[src/rtl/ak4619_cfg_seq.sv]
// AK4619 codec bring-up sequencer: holds pdn for a tick count, waits, then replays a
// (register, value) table over a byte-level I2C master; afterwards accepts single runtime writes.
//
// state    | meaning
// PDN_HOLD | pdn low, counting tick pulses
// WAKE     | pdn high, counting tick pulses before the first transaction
// FETCH    | waiting on the table read, then latching {reg, value}
// START    | presenting START
// ADDR     | presenting WRITE {DEV_ADDR, 0}
// REG      | presenting WRITE register address
// DATA     | presenting WRITE value
// STOP     | presenting STOP
// WAIT_RSP | one command accepted, waiting for its response
// READY    | init complete, runtime write port open
// FAULT    | init transaction exhausted its retries; parked until rst

module ak4619_cfg_seq #(
    parameter logic [6:0] DEV_ADDR   = 7'h10,
    parameter int         N_REGS     = 21,
    parameter int         PDN_TICKS  = 20000,
    parameter int         WAKE_TICKS = 16,
    parameter int         RETRIES    = 3
) (
    input  logic        clk,
    input  logic        rst,
    input  logic        tick,
    output logic        pdn,
    output logic [5:0]  rom_addr,
    input  logic [15:0] rom_data,
    output logic        cmd_valid,
    input  logic        cmd_ready,
    output logic [1:0]  cmd_kind,
    output logic [7:0]  cmd_data,
    input  logic        rsp_valid,
    input  logic        rsp_nack,
    input  logic        wr_valid,
    output logic        wr_ready,
    input  logic [7:0]  wr_reg,
    input  logic [7:0]  wr_data,
    output logic        cfg_done,
    output logic        busy,
    output logic        error
);

    localparam int CNT_MAX = (PDN_TICKS > WAKE_TICKS) ? PDN_TICKS : WAKE_TICKS;
    localparam int CW      = $clog2(CNT_MAX + 1);
    localparam int RW      = $clog2(RETRIES + 2);

    localparam logic [CW-1:0] PDN_LAST   = CW'(PDN_TICKS - 1);
    localparam logic [CW-1:0] WAKE_LAST  = CW'(WAKE_TICKS - 1);
    localparam logic [RW-1:0] RETRY_LAST = RW'(RETRIES);
    localparam logic [5:0]    LAST_ENTRY = 6'(N_REGS - 1);

    localparam logic [3:0] S_PDN_HOLD = 4'd0;
    localparam logic [3:0] S_WAKE     = 4'd1;
    localparam logic [3:0] S_FETCH    = 4'd2;
    localparam logic [3:0] S_START    = 4'd3;
    localparam logic [3:0] S_ADDR     = 4'd4;
    localparam logic [3:0] S_REG      = 4'd5;
    localparam logic [3:0] S_DATA     = 4'd6;
    localparam logic [3:0] S_STOP     = 4'd7;
    localparam logic [3:0] S_WAIT_RSP = 4'd8;
    localparam logic [3:0] S_READY    = 4'd9;
    localparam logic [3:0] S_FAULT    = 4'd10;

    logic [3:0]    state_q, state_d;
    logic [3:0]    pend_q, pend_d;
    logic [CW-1:0] cnt_q, cnt_d;
    logic [RW-1:0] retry_q, retry_d;
    logic          nack_q, nack_d;
    logic          fetch_wait_q, fetch_wait_d;
    logic [5:0]    rom_addr_q, rom_addr_d;
    logic [7:0]    reg_q, reg_d;
    logic [7:0]    val_q, val_d;
    logic          cfg_done_q, cfg_done_d;
    logic          error_q, error_d;

    always_comb begin
        state_d      = state_q;
        pend_d       = pend_q;
        cnt_d        = cnt_q;
        retry_d      = retry_q;
        nack_d       = nack_q;
        fetch_wait_d = fetch_wait_q;
        rom_addr_d   = rom_addr_q;
        reg_d        = reg_q;
        val_d        = val_q;
        cfg_done_d   = cfg_done_q;
        error_d      = error_q;
        case (state_q)
            S_PDN_HOLD: if (tick) begin
                if (cnt_q == PDN_LAST) begin
                    cnt_d   = '0;
                    state_d = S_WAKE;
                end else begin
                    cnt_d = cnt_q + CW'(1);
                end
            end
            S_WAKE: if (tick) begin
                if (cnt_q == WAKE_LAST) begin
                    cnt_d        = '0;
                    rom_addr_d   = '0;
                    fetch_wait_d = 1'b1;
                    state_d      = S_FETCH;
                end else begin
                    cnt_d = cnt_q + CW'(1);
                end
            end
            S_FETCH: begin
                // first cycle lets the table read settle after rom_addr moved
                if (fetch_wait_q) begin
                    fetch_wait_d = 1'b0;
                end else begin
                    reg_d   = rom_data[15:8];
                    val_d   = rom_data[7:0];
                    retry_d = '0;
                    nack_d  = 1'b0;
                    state_d = S_START;
                end
            end
            S_START, S_ADDR, S_REG, S_DATA, S_STOP: if (cmd_ready) begin
                pend_d  = state_q;
                state_d = S_WAIT_RSP;
            end
            S_WAIT_RSP: if (rsp_valid) begin
                case (pend_q)
                    S_START: state_d = S_ADDR;
                    S_ADDR:  state_d = rsp_nack ? S_STOP : S_REG;
                    S_REG:   state_d = rsp_nack ? S_STOP : S_DATA;
                    S_DATA:  state_d = S_STOP;
                    S_STOP: begin
                        if (nack_q) begin
                            nack_d = 1'b0;
                            if (retry_q == RETRY_LAST) begin
                                error_d = 1'b1;
                                retry_d = '0;
                                state_d = cfg_done_q ? S_READY : S_FAULT;
                            end else begin
                                retry_d = retry_q + RW'(1);
                                state_d = S_START;
                            end
                        end else begin
                            retry_d = '0;
                            if (cfg_done_q) begin
                                state_d = S_READY;
                            end else if (rom_addr_q == LAST_ENTRY) begin
                                cfg_done_d = 1'b1;
                                state_d    = S_READY;
                            end else begin
                                rom_addr_d   = rom_addr_q + 6'd1;
                                fetch_wait_d = 1'b1;
                                state_d      = S_FETCH;
                            end
                        end
                    end
                    default: state_d = S_PDN_HOLD;
                endcase
                if (rsp_nack && (pend_q == S_ADDR || pend_q == S_REG || pend_q == S_DATA)) begin
                    nack_d = 1'b1;
                end
            end
            S_READY: if (wr_valid) begin
                reg_d   = wr_reg;
                val_d   = wr_data;
                retry_d = '0;
                nack_d  = 1'b0;
                state_d = S_START;
            end
            S_FAULT: state_d = S_FAULT;
            default: state_d = S_PDN_HOLD;
        endcase
    end

    always_ff @(posedge clk) begin
        if (rst) begin
            state_q      <= S_PDN_HOLD;
            pend_q       <= S_PDN_HOLD;
            cnt_q        <= '0;
            retry_q      <= '0;
            nack_q       <= 1'b0;
            fetch_wait_q <= 1'b0;
            rom_addr_q   <= '0;
            reg_q        <= '0;
            val_q        <= '0;
            cfg_done_q   <= 1'b0;
            error_q      <= 1'b0;
        end else begin
            state_q      <= state_d;
            pend_q       <= pend_d;
            cnt_q        <= cnt_d;
            retry_q      <= retry_d;
            nack_q       <= nack_d;
            fetch_wait_q <= fetch_wait_d;
            rom_addr_q   <= rom_addr_d;
            reg_q        <= reg_d;
            val_q        <= val_d;
            cfg_done_q   <= cfg_done_d;
            error_q      <= error_d;
        end
    end

    always_comb begin
        cmd_kind = 2'd0;
        cmd_data = 8'h00;
        case (state_q)
            S_ADDR: begin cmd_kind = 2'd1; cmd_data = {DEV_ADDR, 1'b0}; end
            S_REG:  begin cmd_kind = 2'd1; cmd_data = reg_q; end
            S_DATA: begin cmd_kind = 2'd1; cmd_data = val_q; end
            S_STOP: cmd_kind = 2'd2;
            default: ;
        endcase
    end

    assign cmd_valid = (state_q == S_START) || (state_q == S_ADDR) || (state_q == S_REG) ||
                       (state_q == S_DATA) || (state_q == S_STOP);
    assign pdn       = (state_q != S_PDN_HOLD);
    assign rom_addr  = rom_addr_q;
    assign wr_ready  = (state_q == S_READY);
    assign busy      = (state_q != S_READY) && (state_q != S_FAULT);
    assign cfg_done  = cfg_done_q;
    assign error     = error_q;

endmodule

[config.mk]
export PLATFORM = asap7
export DESIGN_NAME = ak4619_cfg_seq
export DESIGN_NICKNAME = d
export VERILOG_FILES = /design/src/rtl/ak4619_cfg_seq.sv
export SDC_FILE = /design/constraint.sdc
export NUM_CORES = 1
export LEC_CHECK = 0
export BUFFER_PORTS_ARGS = -buffer_cell BUFx4_ASAP7_75t_R
export CORE_MARGIN = 1.2
export CORE_UTILIZATION = 57
export CORNER = BC
export CTS_CLUSTER_DIAMETER = 10
export DETAILED_ROUTE_END_ITERATION = 16
export HOLD_SLACK_MARGIN = 8.0
export PLACE_DENSITY = 0.82
export SLEW_MARGIN = 25
export SYNTH_ARGS = -nofsm -noshare
export SYNTH_HDL_FRONTEND = slang
export SYNTH_SLANG_ARGS = --single-unit
export TNS_END_PERCENT = 100
[constraint.sdc]
# times in ps, capacitances in fF
create_clock -name clk -period 320 [get_ports clk]
set_clock_uncertainty 15 [all_clocks]
set_input_delay 64 -clock clk [delete_from_list [all_inputs] [get_ports clk]]
set_output_delay 64 -clock clk [all_outputs]
set_load 5 [all_outputs]
==> impl_metrics.py, run 1 <==
metrics = {
    "status": {
        "outcome": "complete, no violations",
    },
    "grt": {
        "grtUsageTotal": 0.08696,
        "grt_pass1_wl_mm": 1.429,
        "grt-ovfl-total": 0,
        "grt_max_degree": 33,
        "first_global_vias": 3258,
    },
    "sta": {
        "min_period_over_period": 0.9752,
        "hold_viol": 0,
        "max_slew_margin": 0.5469,
        "period_needed_ps": 312.0,
        "setup_viol": 0,
        "drv_slew": 0,
        "fmax_mhz": 3205,
        "worstMarginPinSlew_ps": 145.0,
        "fin_ws_ps": 7.952,
    },
    "logic_synthesis": {
        "yosysSeqAreaShare": 0.3462,
        "netlist_instances": 356,
        "synth-seq-cells": 52,
        "synth_cell_types": 30,
        "yosysWarnings": 1,
        "async_reset_ff_frac": 0,
        "syn_area_per_cell_um2": 0.1230,
        "synth_nets": 395,
        "ys.flop_type": "DFFHQNx1",
        "syn_area_um2": 43.80,
    },
    "setup_path": {
        "crit_path_end_kind": "primary output",
        "cp-start-kind": "flip-flop",
        "crit_fanout": 11,
        "arrival_ps": 233,
        "worstSetupPathType": "reg -> out",
        "cp.required_ps": 241,
    },
    "floorplanning": {
        "rows": 31,
        "die_area_um2": 124.7,
        "io_pins": 61,
        "coreArea_um2": 72.77,
        "fp.dieH_um": 11.17,
        "initial_core_util": 0.6019,
        "die_w_um": 11.17,
    },
    "placement": {
        "gp_congestion": 0.5901,
        "place_inst": 464,
        "post-place-ws_ps": 45.60,
        "dp_hpwl_um": 658.8,
        "port_buffers": 60,
    },
    "routing": {
        "ant_nets": 0,
        "vias": 3430,
        "drtPass1Iterations": 6,
        "routed_wl_um": 886,
        "wl_per_cell_um": 1.865,
        "maxUsedRoutingLayer": "M5",
        "wl_m4_um": 74,
        "drt-m2-wl_um": 330,
        "drtIter0Drc": 94,
        "drc": 0,
        "wl_m3_um": 423,
        "vias_per_cell": 7.221,
    },
    "clocking": {
        "clk_pin_slew_ps": 37,
        "cts_buffer_depth": 2,
        "ctsRootBufferMaster": "BUFx2",
        "clk_latency_ps": 44,
        "cts_sinks": 52,
        "numCtsBuffers": 5,
        "cts_htree_levels": 2,
        "cts_tree": "built",
    },
    "power": {
        "power_density_nw_per_um2": 18140,
        "p_total_mw": 0.9435,
        "leakage_nw": 33.58,
        "vdd_drop_max_mv": 5.293,
    },
    "final_layout": {
        "fillers": 395,
        "areaGrowthSynthToFinish_pct": 18.78,
        "nets": 451,
        "drive_above_1_share": 0.3511,
        "n_antenna_cell": 0,
        "final_cell_count_no_fill": 475,
    },
    "run": {
        "drv_cap": 0,
    },
    "hold_path": {
        "hp-class": "in -> reg",
    },
}
[layout by cell type (no fill, tap or decap), drive strengths merged, types with 6 or more instances in the layout]
cell type,instances
AND2,16
AND3,38
AND4,7
AO21,33
BUF,76
DFFHQN,52
INV,29
NAND2,40
NOR2,11
OA21,11
OA211,23
OAI21,6
OAI22,7
OR2,7
OR3,17
OR4,10
[report_power, final]
part / switching (mW) / leakage (nW) / internal (mW)
clock: 0.0846 / 0.799 / 0.0704
sequential: 0.0545 / 8.61 / 0.327
combinational: 0.211 / 24.2 / 0.196
[worst paths after layout]
check	slack (ps)	start	cells after the start	to
worst min register to register	27	retry_q[2]$_SDFFE_PP0P_	1	retry_q[2]$_SDFFE_PP0P_
worst max register to register	47	state_q[3]$_SDFFE_PP0P_	6	rom_addr[0]$_SDFFE_PP0P_
worst max-delay path	8	state_q[3]$_SDFFE_PP0P_	5	cmd_data[2]
worst min-delay path	21	rst	2	rom_addr[1]$_SDFFE_PP0P_
[Yosys cell counts, types with 2 or more instances]
master | n | area, um2
AO21x1 | 33 | 2.887
AOI21x1 | 5 | 0.5832
AOI211x1 | 4 | 0.6998
XOR2x2 | 5 | 0.8019
AND4x1 | 7 | 0.7144
BUFx3 | 4 | 0.3499
XNOR2x2 | 2 | 0.3208
INVx1 | 28 | 1.225
OR2x2 | 7 | 0.6124
OR5x1 | 4 | 0.4666
DFFHQNx1 | 52 | 15.16
NOR2x1 | 11 | 0.9623
OR3x1 | 17 | 1.487
OR4x1 | 10 | 1.021
OAI21x1 | 6 | 0.6998
AND3x1 | 38 | 3.324
NAND2x1 | 40 | 3.499
AND5x1 | 5 | 0.5832
BUFx2 | 15 | 1.094
OAI22x1 | 7 | 1.021
AND2x2 | 15 | 1.312
OA21x2 | 11 | 1.123
OA211x2 | 23 | 2.683
[layer usage]
metal  global-route usage  up-vias
M7                      0        -
M6                      0        0
M5                0.03745        0
M4                0.02326       53
M3                 0.1710      199
M2                 0.1919     1798
M1                      -     1380
[critical path, stage by stage (launching register included)]
cell	delay, ps
DFFHQNx1	66
BUFx3	27
AND2x2	22
NAND2x1	33
OAI22x1	14
BUFx4	25
[flip-flops by register name, summed over array words and instances (netlist names)]
| signal | cells |
|---|---|
| cnt_q | 15 |
| reg_q | 8 |
| val_q | 8 |
| rom_addr | 6 |
| pend_q | 4 |
| state_q | 4 |
| retry_q | 3 |
| cfg_done | 1 |
| error | 1 |
| fetch_wait_q | 1 |
| nack_q | 1 |
[stage by stage]
stage / hold WS [ps] / utilization / TNS, ps / instance area, um2
detailed placement: 24.73 / 0.6967 / 0 / 50.69
finish: 20.56 / 0.7149 / 0 / 52.02
global route: 18.29 / 0.7149 / -0.2519 / 52.02
CTS: 19.73 / 0.7103 / 0 / 51.69
floorplan: 23.13 / - / 0 / 43.80
global placement: 24.89 / 0.6967 / 0 / 50.69
[kinds of logic after synthesis]
group | Yosys count | share of synthesized area
flip-flops | 52 | 0.3462
buffers and inverters | 48 | 0.06358
XOR/XNOR | 7 | 0.02563
AND/OR/NAND/NOR | 157 | 0.3299
AO/OA/AOI/OAI | 92 | 0.2347
[layout make-up]
type	count	area, um2	share of cell area
Clock buffer	7	0.8748	0.01682
Clock inverter	1	0.1021	0.001962
Inverter	28	1.225	0.02354
Multi-Input combinational cell	256	25.91	0.4980
Sequential cell	52	15.19	0.2920
Tap cell	62	1.808	0.03475
Timing Repair Buffer	69	6.911	0.1328
[what timing repair did]
action	4_1_cts	5_1_grt
endpoints found under the setup margin	5	8
hold buffers	0	0
gates resized for setup	1	2
setup buffers	0	3
No activity file was read; power rests on OpenSTA's default activity.
==> run 2: changes to the inputs <==
--- a/config.mk
+++ b/config.mk
@@ -7,12 +7,12 @@
 export LEC_CHECK = 0
 export BUFFER_PORTS_ARGS = -buffer_cell BUFx4_ASAP7_75t_R
 export CORE_MARGIN = 1.2
-export CORE_UTILIZATION = 57
+export CORE_UTILIZATION = 60
 export CORNER = BC
 export CTS_CLUSTER_DIAMETER = 10
 export DETAILED_ROUTE_END_ITERATION = 16
 export HOLD_SLACK_MARGIN = 8.0
-export PLACE_DENSITY = 0.82
+export PLACE_DENSITY = 0.86
 export SLEW_MARGIN = 25
 export SYNTH_ARGS = -nofsm -noshare
 export SYNTH_HDL_FRONTEND = slang
==> constraint.sdc (replaced) <==
# times in ps, capacitances in fF
create_clock -name clk -period 371 [get_ports clk]
set_clock_uncertainty 15 [all_clocks]
set_input_delay 74.2 -clock clk [delete_from_list [all_inputs] [get_ports clk]]
set_output_delay 74.2 -clock clk [all_outputs]
set_load 5 [all_outputs]
==> impl_metrics.py, run 2 (synthesis gave the netlist of run 1 again) <==
metrics = {
    "status": {
        "outcome": "complete, no violations",
    },
    "power": {
        "power_density_nw_per_um2": 15030,
        "leakage_nw": 32.39,
        "p_total_mw": 0.7677,
        "swShare": 0.3857,
        "vdd_drop_max_mv": 3.691,
        "p_comb_frac": 0.434,
        "power.switching_mw": 0.2961,
        "seqPwrFrac": 0.433,
        "p_clk_frac": 0.133,
        "internal-power_mw": 0.4715,
    },
    "floorplanning": {
        "coreArea_um2": 70.96,
        "io_pins": 61,
        "fp.dieH_um": 10.94,
        "die_area_um2": 119.7,
        "die_w_um": 10.94,
        "rows": 31,
        "initial_core_util": 0.6172,
    },
    "grt": {
        "grtUsageTotal": 0.09015,
        "m3_usage": 0.1812,
        "first_global_vias": 3267,
        "grt_use_m4": 0.01984,
        "grt-ovfl-total": 0,
        "m2_usage": 0.1940,
        "grt_pass1_wl_mm": 1.458,
        "top_usage_layer": "M2",
        "grt_max_degree": 33,
    },
    "routing": {
        "vias": 3419,
        "drtIter0Drc": 87,
        "drtPass1Iterations": 4,
        "wl_per_cell_um": 1.870,
        "drc": 0,
        "ant_nets": 0,
        "vias_per_cell": 7.290,
        "routed_wl_um": 877,
    },
    "placement": {
        "port_buffers": 60,
        "place_inst": 461,
        "dp_hpwl_um": 662.1,
        "place_area_um2": 50.43,
        "gp_congestion": 0.5592,
    },
    "setup_path": {
        "cp-start-kind": "flip-flop",
        "path_delay_family": "flip-flops",
        "max_stage_delay_ps": 77,
        "crit_path_end_kind": "primary output",
        "cp.required_ps": 282,
        "arrival_ps": 257,
        "crit_path_top_delay_cell": "DFFHQNx1",
        "crit_fanout": 15,
        "worstSetupPathType": "reg -> out",
        "cp_cell_sequence": "INVx1 -> AND2x2 -> NAND2x1 -> OAI22x1 -> BUFx4",
        "crit_buf_inv": 2,
    },
    "clocking": {
        "cts_htree_levels": 2,
        "clk_latency_ps": 44,
        "cts.repair.resized": 0,
        "ctsRootBufferMaster": "BUFx2",
        "ctsHoldBuffers": 0,
        "clk_pin_slew_ps": 35,
        "cts_sinks": 52,
        "cts_tree": "built",
        "post-cts-setup-buffers": 0,
        "cts_buffer_depth": 2,
        "numCtsBuffers": 5,
    },
    "sta": {
        "drv_slew": 0,
        "min_period_over_period": 0.9327,
        "grt_setup_unrepaired": "no",
        "finalSetupTns_ps": 0,
        "setup_viol": 0,
        "worstMarginPinSlew_ps": 151.3,
        "period_needed_ps": 346.0,
        "max_slew_margin": 0.5271,
        "fmax_mhz": 2890,
        "hold_viol": 0,
    },
    "final_layout": {
        "largestRegisters": "cnt_q x15, reg_q x8, val_q x8",
        "layout_commonest_cell": "BUFx4",
        "final_cell_count_no_fill": 469,
        "drive_above_1_share": 0.3342,
        "n_antenna_cell": 0,
        "regMostFlops": "cnt_q",
        "fillers": 388,
        "final_cell_mix": "60 x BUFx4, 52 x DFFHQNx1, 40 x NAND2x1",
        "final_area_um2": 51.09,
        "largest_reg_flops": 15,
        "areaGrowthSynthToFinish_pct": 16.65,
        "nets": 445,
    },
    "run": {
        "drv_cap": 0,
    },
    "hold_path": {
        "hp-class": "reg -> reg",
    },
}
[run 2: metal layers]
metal  part of all wire  vias up  routed length [um]
M4                0.072       62                  63
M5                0.075        2                  66
M3                 0.49      203                 429
M7                    0        -                   0
M6                    0        0                   0
M2                 0.36     1784                 317
M1                    -     1368                   -
[run 2: area by class of cell]
type	instances	area (um2)	share of cell area
multi-input combinational	256	25.85	0.5060
timing repair buffer	63	6.386	0.1250
clock inverter	2	0.1750	0.003425
inverter	28	1.225	0.02397
clock buffer	6	0.4811	0.009418
tap	62	1.808	0.03539
sequential	52	15.16	0.2968
[run 2: path summary, 6_finish.rpt]
| path | depth (start not counted) | slack, ps | startpoint | end |
|---|---|---|---|---|
| setup / recovery | 5 | 25 | state_q[1]$_SDFFE_PP0P_ | cmd_data[3] |
| hold / removal | 1 | 28 | retry_q[2]$_SDFFE_PP0P_ | retry_q[2]$_SDFFE_PP0P_ |
| hold reg to reg | 1 | 28 | retry_q[2]$_SDFFE_PP0P_ | retry_q[2]$_SDFFE_PP0P_ |
| setup reg to reg | 8 | 75 | state_q[3]$_SDFFE_PP0P_ | reg_q[4]$_SDFFE_PP0P_ |
[run 2: through the flow]
stage | hold WS [ps] | worst slack (ps) | utilization
finish | 27.65 | 24.97 | 0.7200
global route | 29.33 | 11.64 | 0.7200
CTS | 27.15 | 26.64 | 0.7200
detailed placement | 25.71 | 78.19 | 0.7107
global placement | 24.58 | 83.44 | 0.7107
floorplan | 23.13 | 114.5 | -
[run 2: power groups by stage]
stage	combinational [mW]	sequential (mW)	clock (mW)
after CTS	0.332	0.333	0.102
final	0.333	0.333	0.102
after detailed placement	0.331	0.341	0
after global placement	0.327	0.341	0
after floorplan	0.304	0.321	0
after global routing	0.347	0.336	0.109
==> run 3: changes to the inputs <==
--- a/config.mk
+++ b/config.mk
@@ -5,14 +5,15 @@
 export SDC_FILE = /design/constraint.sdc
 export NUM_CORES = 1
 export LEC_CHECK = 0
-export BUFFER_PORTS_ARGS = -buffer_cell BUFx4_ASAP7_75t_R
 export CORE_MARGIN = 1.2
 export CORE_UTILIZATION = 60
 export CORNER = BC
+export CTS_BUF_LIST = BUFx16f_ASAP7_75t_R
 export CTS_CLUSTER_DIAMETER = 10
 export DETAILED_ROUTE_END_ITERATION = 16
+export DONT_BUFFER_PORTS = 1
 export HOLD_SLACK_MARGIN = 8.0
-export PLACE_DENSITY = 0.86
+export PLACE_DENSITY = 0.78
 export SLEW_MARGIN = 25
 export SYNTH_ARGS = -nofsm -noshare
 export SYNTH_HDL_FRONTEND = slang
==> constraint.sdc (replaced) <==
# times in ps, capacitances in fF
create_clock -name clk -period 371 [get_ports clk]
set_clock_uncertainty 15 [all_clocks]
set_input_delay 0 -clock clk [delete_from_list [all_inputs] [get_ports clk]]
set_output_delay 0 -clock clk [all_outputs]
set_load 5 [all_outputs]
==> impl_metrics.py, run 3 (synthesis gave the netlist of run 1 again) <==
metrics = {
    "status": {
        "outcome": "complete, no violations",
    },
    "sta": {
        "min_period_over_period": 0.8169,
        "worstMarginPinSlew_ps": 150.1,
        "drv_slew": 0,
        "hold_viol": 0,
        "max_slew_margin": 0.5308,
        "setup_viol": 0,
        "finalSetupTns_ps": 0,
        "holdWs_ps": 9.766,
        "period_needed_ps": 303.1,
        "fmax_mhz": 3300,
        "grt_setup_unrepaired": "no",
    },
    "placement": {
        "dp_hpwl_um": 606.9,
        "place_area_um2": 44.31,
        "gp_congestion": 0.5764,
        "port_buffers": 0,
    },
    "final_layout": {
        "largest_reg_flops": 15,
        "fin_util": 0.7380,
        "largestRegisters": "cnt_q x15, reg_q x8, val_q x8",
        "regMostFlops": "cnt_q",
        "nets": 472,
        "areaGrowthSynthToFinish_pct": 19.57,
        "n_antenna_cell": 0,
        "final_area_um2": 52.37,
        "final_cell_mix": "87 x BUFx2, 52 x DFFHQNx1, 40 x NAND2x1",
        "fillers": 326,
        "drive_above_1_share": 0.3741,
        "layout_commonest_cell": "BUFx2",
    },
    "setup_path": {
        "reg2reg_slack_ps": 68,
        "crit_top_cell": "BUFx2",
        "arrival_ps": 311,
        "cp.required_ps": 379,
        "cp_cell_sequence": "INVx1 -> OR4x1 -> AO21x1 -> OA211x2 -> BUFx2 -> OR3x1 -> BUFx2 -> AOI21x1 -> BUFx2",
        "worstSetupPathType": "reg -> reg",
        "crit_path_end_kind": "flip-flop",
        "crit_fanout": 15,
        "crit_path_top_delay_cell": "DFFHQNx1",
        "cp-start-kind": "flip-flop",
        "max_stage_delay_ps": 72,
    },
    "clocking": {
        "cts_htree_levels": 2,
        "ctsHoldBuffers": 87,
        "clk_pin_slew_ps": 9,
        "cts.repair.resized": 0,
        "post-cts-setup-buffers": 0,
        "clk_latency_ps": 33,
        "cts_buffer_depth": 2,
        "numCtsBuffers": 5,
        "cts_sinks": 52,
        "ctsRootBufferMaster": "BUFx16f",
        "cts_tree": "built",
    },
    "routing": {
        "drtPass1Iterations": 4,
        "wl_per_cell_um": 1.877,
        "wl_m4_um": 95,
        "drtIter0Drc": 100,
        "ant_nets": 0,
        "wl_m3_um": 460,
        "vias": 3547,
        "vias_per_cell": 7.166,
        "drc": 0,
        "drt-m2-wl_um": 328,
        "routed_wl_um": 929,
    },
    "grt": {
        "grt_pass1_wl_mm": 1.528,
        "grt-ovfl-total": 0,
        "grt_max_degree": 33,
        "first_global_vias": 3415,
        "grtUsageTotal": 0.09459,
    },
    "floorplanning": {
        "fp.dieH_um": 10.94,
        "die_w_um": 10.94,
        "io_pins": 61,
        "initial_core_util": 0.6172,
        "die_area_um2": 119.7,
        "rows": 31,
        "coreArea_um2": 70.96,
    },
    "run": {
        "drv_cap": 0,
    },
    "power": {
        "leakage_nw": 32.69,
        "vdd_drop_max_mv": 4.539,
        "power_density_nw_per_um2": 17060,
    },
    "hold_path": {
        "hp-class": "in -> reg",
    },
}
run 3: critical path: cells and delay by family (launching register included):
| kind | cells | cell delay [ps] |
|---|---|---|
| simple gates | 2 | 52 |
| flops | 1 | 72 |
| compound gates | 3 | 74 |
| buf+inv | 4 | 77 |
run 3: area by class of cell:
class                   count  area (um2)  share of cell area
repair buffers             90       6.605              0.1261
clock inverters             2      0.1166            0.002227
multi-input cells         256       25.85              0.4936
flip-flops and latches     52       15.16              0.2895
well taps                  62       1.808             0.03452
clock buffers               5       1.604             0.03062
inverters                  28       1.225             0.02339
run 3: final timing paths:
| check | start | cells after the start | end |
|---|---|---|---|
| setup reg to reg | state_q[1]$_SDFFE_PP0P_ | 9 | nack_q$_SDFFE_PP0P_ |
| hold / removal | wr_data[6] | 5 | val_q[6]$_SDFFE_PP0P_ |
| hold reg to reg | retry_q[2]$_SDFFE_PP0P_ | 1 | retry_q[2]$_SDFFE_PP0P_ |
| setup / recovery | state_q[1]$_SDFFE_PP0P_ | 9 | nack_q$_SDFFE_PP0P_ |
run 3: layer usage:
layer  global-route usage  part of all wire  vias to the layer above
M7                      0                 0                        -
M6                      0                 0                        0
M5                0.03426             0.048                        0
M4                0.02910              0.10                       49
M3                 0.1919              0.50                      227
M2                 0.2041              0.35                     1850
M1                      -                 -                     1421
run 3: stage by stage:
stage,setup WS [ps],power (mW),instances
final,67.92,0.8937,495
after global routing,61.86,0.9180,495
after CTS,73.47,0.8905,495
after detailed placement,85.40,0.6387,401
after global placement,90.83,0.6342,401
after floorplan,125.4,0.6251,356
run 3: power breakdown:
group          switching, mW  internal, mW
clock                 0.0795         0.125
sequential            0.0524         0.284
combinational          0.181         0.172
